## src/rtl/stream_mux_arb.sv

```systemverilog
// stream_mux_arb: registered N-to-1 valid/ready stream multiplexer.
// The channel is chosen by an external select (force_en/force_sel) or by
// internal arbitration (MODE 0 = fixed priority, MODE 1 = round-robin).
// The chosen word goes into a one-entry output register. That register can
// drain and refill in the same cycle, so a continuous stream has no bubbles.
module stream_mux_arb #(
  parameter int WIDTH = 64,
  parameter int N     = 4,
  parameter int MODE  = 1,
  localparam int SEL_W = $clog2(N)
) (
  input  logic                 clk,
  input  logic                 rst_n,
  input  logic [N-1:0]         in_valid,
  input  logic [N*WIDTH-1:0]   in_data,
  output logic [N-1:0]         in_ready,
  input  logic                 force_en,
  input  logic [SEL_W-1:0]     force_sel,
  output logic                 out_valid,
  output logic [WIDTH-1:0]     out_data,
  output logic [SEL_W-1:0]     out_sel,
  input  logic                 out_ready
);

  // The valid vector is padded to the full select range. A forced index at or
  // beyond N then reads a zero bit and produces no grant, with no separate
  // range compare.
  localparam int PAD = 2 ** SEL_W;

  typedef enum logic {EMPTY, FULL} state_t;

  state_t            state_reg;
  logic              out_valid_reg;
  logic [WIDTH-1:0]  out_data_reg;
  logic [SEL_W-1:0]  out_sel_reg;
  logic [SEL_W-1:0]  ptr_reg;

  logic              can_accept;
  logic [N-1:0]      grant;
  logic [SEL_W-1:0]  grant_idx;
  logic              grant_any;
  logic [PAD-1:0]    valid_pad;
  logic [WIDTH-1:0]  ch_data [N];

  // Split the flat input bus into one word per channel.
  for (genvar gi = 0; gi < N; gi++) begin : g_split
    assign ch_data[gi] = in_data[gi*WIDTH +: WIDTH];
  end

  assign valid_pad  = PAD'(in_valid);
  assign can_accept = (state_reg == EMPTY) | out_ready;

  // Grant selection. Each loop runs from the highest candidate down to the
  // lowest, so the last match, which is the highest-priority one, wins.
  always_comb begin
    grant     = '0;
    grant_idx = '0;
    grant_any = 1'b0;
    if (rst_n && can_accept) begin
      if (force_en) begin
        if (valid_pad[force_sel]) begin
          grant_any = 1'b1;
          grant_idx = force_sel;
        end
      end else if (MODE == 0) begin
        for (int i = N - 1; i >= 0; i--) begin
          if (in_valid[i]) begin
            grant_any = 1'b1;
            grant_idx = SEL_W'(i);
          end
        end
      end else begin
        for (int k = N - 1; k >= 0; k--) begin
          if (in_valid[(int'(ptr_reg) + k) % N]) begin
            grant_any = 1'b1;
            grant_idx = SEL_W'((int'(ptr_reg) + k) % N);
          end
        end
      end
      if (grant_any) begin
        grant[grant_idx] = 1'b1;
      end
    end
  end

  assign in_ready = grant;

  // Output register FSM, data capture and round-robin pointer advance.
  always_ff @(posedge clk or negedge rst_n) begin
    if (!rst_n) begin
      state_reg     <= EMPTY;
      out_valid_reg <= 1'b0;
      out_data_reg  <= '0;
      out_sel_reg   <= '0;
      ptr_reg       <= '0;
    end else begin
      if (grant_any) begin
        state_reg     <= FULL;
        out_valid_reg <= 1'b1;
        out_data_reg  <= ch_data[grant_idx];
        out_sel_reg   <= grant_idx;
        // Only arbitrated grants move the pointer. A forced grant is an
        // override and must not disturb the fairness order.
        if (MODE == 1 && !force_en) begin
          ptr_reg <= (grant_idx == SEL_W'(N - 1)) ? '0 : grant_idx + SEL_W'(1);
        end
      end else if (state_reg == FULL && out_ready) begin
        state_reg     <= EMPTY;
        out_valid_reg <= 1'b0;
      end
    end
  end

  assign out_valid = out_valid_reg;
  assign out_data  = out_data_reg;
  assign out_sel   = out_sel_reg;

endmodule

```

## config.mk

```make
export PLATFORM = asap7
export DESIGN_NAME = stream_mux_arb
export DESIGN_NICKNAME = d
export VERILOG_FILES = /design/src/rtl/stream_mux_arb.sv
export SDC_FILE = /design/constraint.sdc
export NUM_CORES = 1
export LEC_CHECK = 0
export BUFFER_PORTS_ARGS = -buffer_cell BUFx4_ASAP7_75t_R
export CAP_MARGIN = 20
export CORE_AREA = 1 1 14.4 14.6
export CORNER = WC
export DETAILED_ROUTE_END_ITERATION = 16
export DIE_AREA = 0 0 15.4 15.6
export PLACE_DENSITY = 0.83
export SETUP_SLACK_MARGIN = 40.0
export SLEW_MARGIN = 20
export SYNTH_ARGS = -nofsm -noshare
export SYNTH_HDL_FRONTEND = slang
export SYNTH_SLANG_ARGS = --single-unit
```

## constraint.sdc

```tcl
# times in ps, capacitances in fF
create_clock -name clk -period 650 [get_ports clk]
set_input_delay 130 -clock clk [delete_from_list [all_inputs] [get_ports clk]]
set_output_delay 130 -clock clk [all_outputs]
set_load 0.5 [all_outputs]
```

==> summary by stage, run 1 <==
Outcome
The run finished with clean final reports.

Synthesis
The number of warning messages in the yosys log is 1. Counting distinct cell types in the post-synthesis netlist gives 27. By area the synthesized netlist is led by DFFASRHQNx1_ASAP7_75t_R (31%), AOI221x1_ASAP7_75t_R (11%), OA211x2_ASAP7_75t_R (9.3%), AOI211x1_ASAP7_75t_R (9.0%), INVx1_ASAP7_75t_R (6.1%). The synthesized netlist occupies a cell area of 84.0 µm². The proportion of synthesized chip area in sequential cells is 31.1%.

The register bit count reported by yosys is 69. In this run the mean area of a mapped cell was 0.131 µm². The cell taking the most area after synthesis is DFFASRHQNx1_ASAP7_75t_R. The count of mapped cells out of synthesis is 641. The portion of synthesized cell area occupied by the leading cell type is 31.1%.

Setup path
Among the stages of the critical path, the cell type that occurs most often is AND2x2_ASAP7_75t_R. Of all nets on the critical path, the largest fanout is 5. The worst stage delay on the critical path is 117 ps. The critical path starts at ptr_reg[1]. Traced cell by cell, the critical path runs through AND2x2, AO21x1, AO221x1, AND2x4, AND2x2, BUFx4. The library cell contributing the largest single delay on the critical path is DFFASRHQNx1_ASAP7_75t_R. The critical path class is flop to output pin. STA classifies the critical path endpoint as an output pin.

For the worst setup path, the data arrival time is 467 ps. The startpoint identified for the worst register-to-register timing path is ptr_reg[1]. For the worst setup path, the data required time is 520 ps. STA classifies the critical path startpoint as a flop.

Timing
The worst pin sits at a relative slew slack of 33.0%. The post-layout minimum cycle time is 597 ps. For the pin with the worst max-slew slack, the measured transition is 214 ps. The number of max-slew violations in the final report is 0. The clock skew is 5.69 ps. The final setup violation count is 0.

After layout, the worst path uses 91.9% of the clock period. Based on the critical path, the design can be clocked at up to 1.67 GHz. Setup repair after global routing could not meet its margin everywhere. The final hold violation count is 0. In the final timing run, aggregate negative setup slack is 0 ps.

Clocking
The number of buffers inserted during clock tree synthesis is 9. The sink count of the clock tree is 69. The CTS tree is built. The clock tree synthesis step divided the H-tree into 3 levels. The worst-case clock buffer depth is 2. The insertion delay to the later sink of the worst-skew pair is 89 ps. After clock tree synthesis, the clock-pin slew on the worst setup and hold paths is 31 ps. CTS placed an instance of BUFx4_ASAP7_75t_R at the clock tree root. After clock tree synthesis, the flow added hold-fix buffers numbering 0.

Pwr
Across the VDD grid, the largest voltage drop is 1.17 mV. Registers are responsible for 34.6% of the overall power. The clock share of power is 15.1%.

Combinational logic is responsible for 50.2% of the overall power. The power per cell area is 3490 mW/mm². The switching power is 0.137 mW. The analysis attributes to cell leakage a power of 1330 nW. The internal power is 0.290 mW.

Net switching is 31.9% of the power. The overall power is 0.428 mW.

Die
In this run the core area contains 50 standard-cell rows. The floorplan step defined a core boundary enclosing 180 µm². From left edge to right edge, the die measures 15.4 µm.

The height of the die is 15.6 µm. For this design the top-level I/O count stands at 337. The initial core utilization is 46.7%. The floorplan step defined a die boundary enclosing 240 µm².

Detailed routing
The post-route DRC violation count is 0. The number of DRC markers in iteration 0 is 222. The length of the first detailed-routing pass in iterations is 4. The remaining number of nets flagged by the antenna check after routing is 0. The wire length reported by the detailed router is 2640 µm. The final routed wire length divided by cell count is 2.36 µm. The detailed-route vias per instance is 7.18. The via total after detailed routing is 8,024.

Job
Across the run, the number of max-cap violations was 0.

Placement
Routability-driven placement finished with a final weighted congestion of 0.590. Detailed placement ended at an HPWL of 2040 µm. The number of port buffers is 336.

GRT
The number of global-route vias before repair came to 7,575. The global-route total usage across every layer is 13.2%. The total grt overflow is 0.

Entering global routing, the biggest net connects 68 pins. The first-pass GRT wire length is 4060 µm.

Finish
The share of layout cells above drive strength 1 is 50.9%. The number of antenna repair diodes is 0. The number of flip-flops in the largest register is 64. The layout net count is 1,280. Compared with the post-synthesis result, the final layout area differs by 46.1%.

Min path
The path class of the tightest hold or removal check is primary input to asynchronous set/reset pin.
==> layout by cell type (no fill, tap or decap), types with 2 or more instances in the layout <==
| cell type | Yosys | layout |
|---|---|---|
| AND2x2_ASAP7_75t_R | 28 | 28 |
| AND3x1_ASAP7_75t_R | 23 | 23 |
| AO21x1_ASAP7_75t_R | 52 | 52 |
| AO221x1_ASAP7_75t_R | 23 | 22 |
| AOI211x1_ASAP7_75t_R | 43 | 43 |
| AOI221x1_ASAP7_75t_R | 44 | 44 |
| BUFx2_ASAP7_75t_R | 52 | 12 |
| BUFx3_ASAP7_75t_R | 6 | 3 |
| BUFx4_ASAP7_75t_R | 0 | 344 |
| BUFx5_ASAP7_75t_R | 0 | 4 |
| BUFx6f_ASAP7_75t_R | 5 | 4 |
| DFFASRHQNx1_ASAP7_75t_R | 69 | 69 |
| INVx1_ASAP7_75t_R | 117 | 117 |
| NAND2x1_ASAP7_75t_R | 49 | 49 |
| NOR2x1_ASAP7_75t_R | 2 | 2 |
| OA211x2_ASAP7_75t_R | 67 | 67 |
| OA21x2_ASAP7_75t_R | 46 | 46 |
| OAI21x1_ASAP7_75t_R | 3 | 3 |
| OR3x1_ASAP7_75t_R | 2 | 2 |
| TIEHIx1_ASAP7_75t_R | 1 | 69 |
==> layer usage <==
metal  GRT usage (%)  vias up  routed length, µm
M1                 -     2975                  -
M2              27.6     4148                869
M3              23.1      711               1110
M4              7.89      190                433
M5              7.00        0                228
M6                 0        0                  0
M7                 0        -                  0
==> cells by family (layout without fill, tap and decap cells) <==
family,count (synthesis),in the layout,synth area share (%)
AO/OA/AOI/OAI,281,281,44.9
buffers and inverters,181,489,12.2
flip-flops,69,69,31.1
other,1,69,0.0521
AND/OR/NAND/NOR,109,109,11.8
==> power by group through the flow <==
stage | Sequential (mW) | Clock [mW] | Combinational [mW]
3_3_place_gp | 0.150 | 0 | 0.213
6_report | 0.148 | 0.0648 | 0.215
3_5_place_dp | 0.150 | 0 | 0.215
4_1_cts | 0.148 | 0.0657 | 0.215
2_1_floorplan | 0.148 | 0 | 0.117
5_1_grt | 0.150 | 0.0689 | 0.226
==> cells in the mapped netlist, drive strengths merged <==
cell and n:
AO21 53, AND3 23, AOI21 1, NOR2 2, AOI211 43, AND4 1
OR4 1, AND2 29, BUF 63, DFFASRHQN 69, INV 118, OR3 2
OA211 67, AOI221 44, OA21 46, NAND2 49, NAND3 1, AO221 23
NOR3 1, TIEHI 1, OA31 1, OAI21 3
==> cell type report <==
cell class | instances | area (µm²)
clock buffer | 13 | 1.44
timing repair buffer | 357 | 36.3
clock inverter | 1 | 0.0729
tie | 69 | 3.02
fill | 971 | 57.3
multi-input combinational | 390 | 47.6
tap | 100 | 2.92
inverter | 118 | 5.18
sequential | 69 | 26.2
==> final timing paths <==
path	depth (start not counted)	end	slack, ps
worst max-delay path	6	in_ready[2]	53
min in group clk	2	out_valid	61
worst max register to register	7	out_data[28]	111
max in group asynchronous	2	out_data[1]	469
worst min register to register	1	out_data[51]	95
worst min-delay path	1	ptr_reg[0]	34
==> metrics by stage <==
step	hold slack, ps	instances	worst slack [ps]	area (µm²)	utilization, %
after floorplan	90.7	709	98.8	87.0	-
after global placement	95.1	1101	92.5	121	67.2
after detailed placement	93.6	1101	91.0	121	67.2
after CTS	30.5	1115	40.7	123	68.1
after global routing	27.0	1117	36.1	123	68.2
final	34.3	1117	52.5	123	68.2
==> worst max-delay path: cells and delay by family (launching register included) <==
family          cells  cell delay (ps)
simple gates        3              120
buf+inv             1               41
flops               1              117
compound gates      2              100
==> repair_timing <==
action / in CTS / in global routing
pin swaps: 1 / 5
gates resized for setup: 0 / 2
setup endpoints to repair: 1 / 4
setup buffers: 0 / 2
Power figures use the tool's default switching activity.
==> inputs of run 2 (changes only) <==
==> constraint.sdc (replaced) <==
# times in ps, capacitances in fF
create_clock -name clk -period 600 [get_ports clk]
set_input_delay 120 -clock clk [delete_from_list [all_inputs] [get_ports clk]]
set_output_delay 120 -clock clk [all_outputs]
set_load 1 [all_outputs]
==> summary by stage, run 2 (synthesized netlist as in run 1, its figures left out) <==
Setup path
The critical path class was flop to output pin (unchanged). Series of cell instances along the critical path: AND2x2, AO21x1, AO221x2, AO21x2, AOI21x1, BUFx4f (was AND2x2, AO21x1, AO221x1, AND2x4, AND2x2, BUFx4). The worst stage delay on the critical path was 118 ps (was 117 ps). The endpoint kind of the worst setup timing path is an output pin (unchanged). The data required time at the worst endpoint was 480 ps (was 520 ps). The startpoint type of the worst setup path is a flop (unchanged). The number of buffer and inverter stages on the critical path is 1 (unchanged). The start point of the critical path is ptr_reg[1] (unchanged). The family with the most delay on the worst path is compound AO/OA/AOI/OAI gates (was simple AND/OR/NAND/NOR gates).

The startpoint of the worst register-to-register path is ptr_reg[1] (unchanged). The library cell contributing the largest single delay on the critical path is DFFASRHQNx1_ASAP7_75t_R (unchanged). The arrival time at the worst endpoint is 470 ps (was 467 ps).

The maximum fanout along the worst path was 6 (was 5).

Outcome
Result of the run: finished clean (unchanged).

Timing
The final setup violation count is 0 (unchanged). The number of max-slew violations in the final report is 0 (unchanged). The clock skew is 5.12 ps (was 5.69 ps). The worst path uses 98.3% of the clock period.

The final hold violation count came to 0 (unchanged). The post-layout minimum cycle time is 590 ps. The measured slew at the worst slew-check pin is 252 ps (was 214 ps).

Setup repair after global routing missed its margin: yes (unchanged). The normalized max-slew margin is 21.2% (was 33.0%). The worst hold slack was 27.0 ps (was 34.3 ps). The fmax is 1.70 GHz.

Die
The height of the die came to 15.6 µm (unchanged). The overall die width is 15.4 µm (unchanged). The full die area is 240 µm² (unchanged). The I/O pin total was 337 (unchanged). The number of core rows was 50 (unchanged).

The area of the core is 180 µm² (unchanged). The initial core utilization is 46.7% (unchanged).

Min path
The worst hold-check path type is primary input to asynchronous set/reset pin (unchanged).

Placement
The routability-driven placement congestion ratio is 0.604 (was 0.590). The placed wire-length estimate after detailed placement is 2060 µm (was 2040 µm). The number of port buffers came to 336 (unchanged).

GRT
The number of global-route vias before repair came to 7,652 (was 7,575). The maximum number of pins on one net before global-route repair is 66 (was 68). The global routing's busiest layer is M2 (unchanged). The total grt overflow is 0 (unchanged). The first-pass GRT wire length is 4130 µm (was 4060 µm).

The M3 track utilization from global routing was 23.7% (was 23.1%). The M2 track utilization from global routing is 28.4% (was 27.6%). The global-route total usage across every layer is 13.6% (was 13.2%). The global routing usage on M4 is 8.20% (was 7.89%).

Clocking
The worst-case clock buffer depth is 2 (unchanged). The cell chosen for the clock root is BUFx4_ASAP7_75t_R (unchanged). The clock-pin slew of the registers on the worst-case setup and hold paths is 31 ps (about the same). The number of buffers inserted during clock tree synthesis is 9 (unchanged).

The count of H-tree levels built during CTS was 3 (unchanged). The CTS tree is built (unchanged). The sink count of the clock tree came to 69 (unchanged).

The insertion delay to the later sink of the worst-skew pair is 91 ps (was 89 ps).

Finish
The number of antenna repair diodes is 0 (unchanged). The share of layout cells above drive strength 1 was 51.6% (was 50.9%). The number of flip-flops in the largest register was 64 (unchanged). The most common cell after layout, fill and taps aside is BUFx4_ASAP7_75t_R (unchanged). The fill cell instance count of the final layout came to 964 (was 971). Most used cells in the layout excluding fill and tap cells: BUFx4_ASAP7_75t_R (341), INVx1_ASAP7_75t_R (117), DFFASRHQNx1_ASAP7_75t_R (69), TIEHIx1_ASAP7_75t_R (69), OA211x2_ASAP7_75t_R (67) (was BUFx4_ASAP7_75t_R (344), INVx1_ASAP7_75t_R (117), DFFASRHQNx1_ASAP7_75t_R (69), TIEHIx1_ASAP7_75t_R (69), OA211x2_ASAP7_75t_R (67)). The layout net count is 1,290 (was 1,280). The area added between synthesis and finish is 47.4% (was 46.1%).

Pwr
The overall power is 0.484 mW (was 0.428 mW). The standby leakage power came to 1360 nW (was 1330 nW). The power per cell area was 3910 mW/mm² (was 3490 mW/mm²). The worst voltage drop across the vdd grid was 1.30 mV (was 1.17 mV).

Detailed routing
The via total after detailed routing is 8,230 (was 8,024). The final routed wire length divided by cell count is 2.44 µm (was 2.36 µm). The post-route DRC violation count is 0 (unchanged). The wire length reported by the detailed router is 2750 µm (was 2640 µm). The detailed-route vias per instance is 7.30 (was 7.18). The number of DRC markers in iteration 0 is 211 (was 222). The remaining number of nets flagged by the antenna check after routing was 0 (unchanged).

The length of the first detailed-routing pass in iterations was 4 (unchanged).

Job
The max-cap check violation count is 0 (unchanged).
## run 2: cell count changes in the layout (fill, tap and decap cells not counted), sizes merged
cell	before	now
BUF	370	381
INV	119	118
## run 2: metrics by stage
step	setup WS (ps)	util [%]	area [µm²]	TNS, ps	cells
3_3_place_gp	54.8	67.2	121	0	1103
2_1_floorplan	64.8	-	87.0	0	709
4_1_cts	10.2	68.6	124	0	1124
5_1_grt	-4.23	68.8	124	-4.23	1127
6_report	10.2	68.8	124	0	1127
3_5_place_dp	50.4	67.2	121	0	1103
## run 2: worst paths after layout
check / end / slack, ps / cells after the start
setup / recovery: in_ready[1] / 10 / 6
hold / removal: ptr_reg[0] / 27 / 1
setup reg to reg: out_data[6] / 43 / 9
hold reg to reg: out_data[44] / 95 / 1
max in group asynchronous: out_data[9] / 426 / 2
min in group clk: out_valid / 49 / 2
## run 2: final cells by class
type / instances / area (µm²) / share of cell area (%)
clock buffer: 14 / 1.75 / 1.41
inverter: 118 / 5.18 / 4.18
multi-input combinational: 390 / 47.7 / 38.5
sequential: 69 / 26.2 / 21.1
tap: 100 / 2.92 / 2.35
tie: 69 / 3.02 / 2.44
timing repair buffer: 367 / 37.2 / 30.0
## run 2: worst register-to-register path: stages (launching register included)
cell                     delay [ps]
DFFASRHQNx1_ASAP7_75t_R         118
AND2x2_ASAP7_75t_R               49
AO21x1_ASAP7_75t_R               37
BUFx2_ASAP7_75t_R                32
BUFx2_ASAP7_75t_R                29
AOI221x1_ASAP7_75t_R             40
BUFx6f_ASAP7_75t_R               59
OA211x2_ASAP7_75t_R             104
AO21x1_ASAP7_75t_R               25
AO221x1_ASAP7_75t_R              38
## run 2: power by group
part / leakage (nW) / internal [mW] / switching, mW
sequential: 172 / 0.142 / 0.0180
clock: 30.9 / 0.0419 / 0.0369
combinational: 1160 / 0.141 / 0.103
total: 1360 / 0.325 / 0.158
## run 2: timing repair
action / 4_1_cts / 5_1_grt
setup endpoints to repair: 4 / 4
setup buffers: 7 / 3
pin swaps: 6 / 2
gates resized for setup: 8 / 5
hold buffers: 0 / 0
## run 2: layer usage
layer	part of all wire, %	vias to the layer above	routed length, µm
M2	32	4303	892
M1	-	2995	-
M6	0	0	0
M4	17	189	463
M3	42	741	1160
M5	8.5	2	233
M7	0	-	0
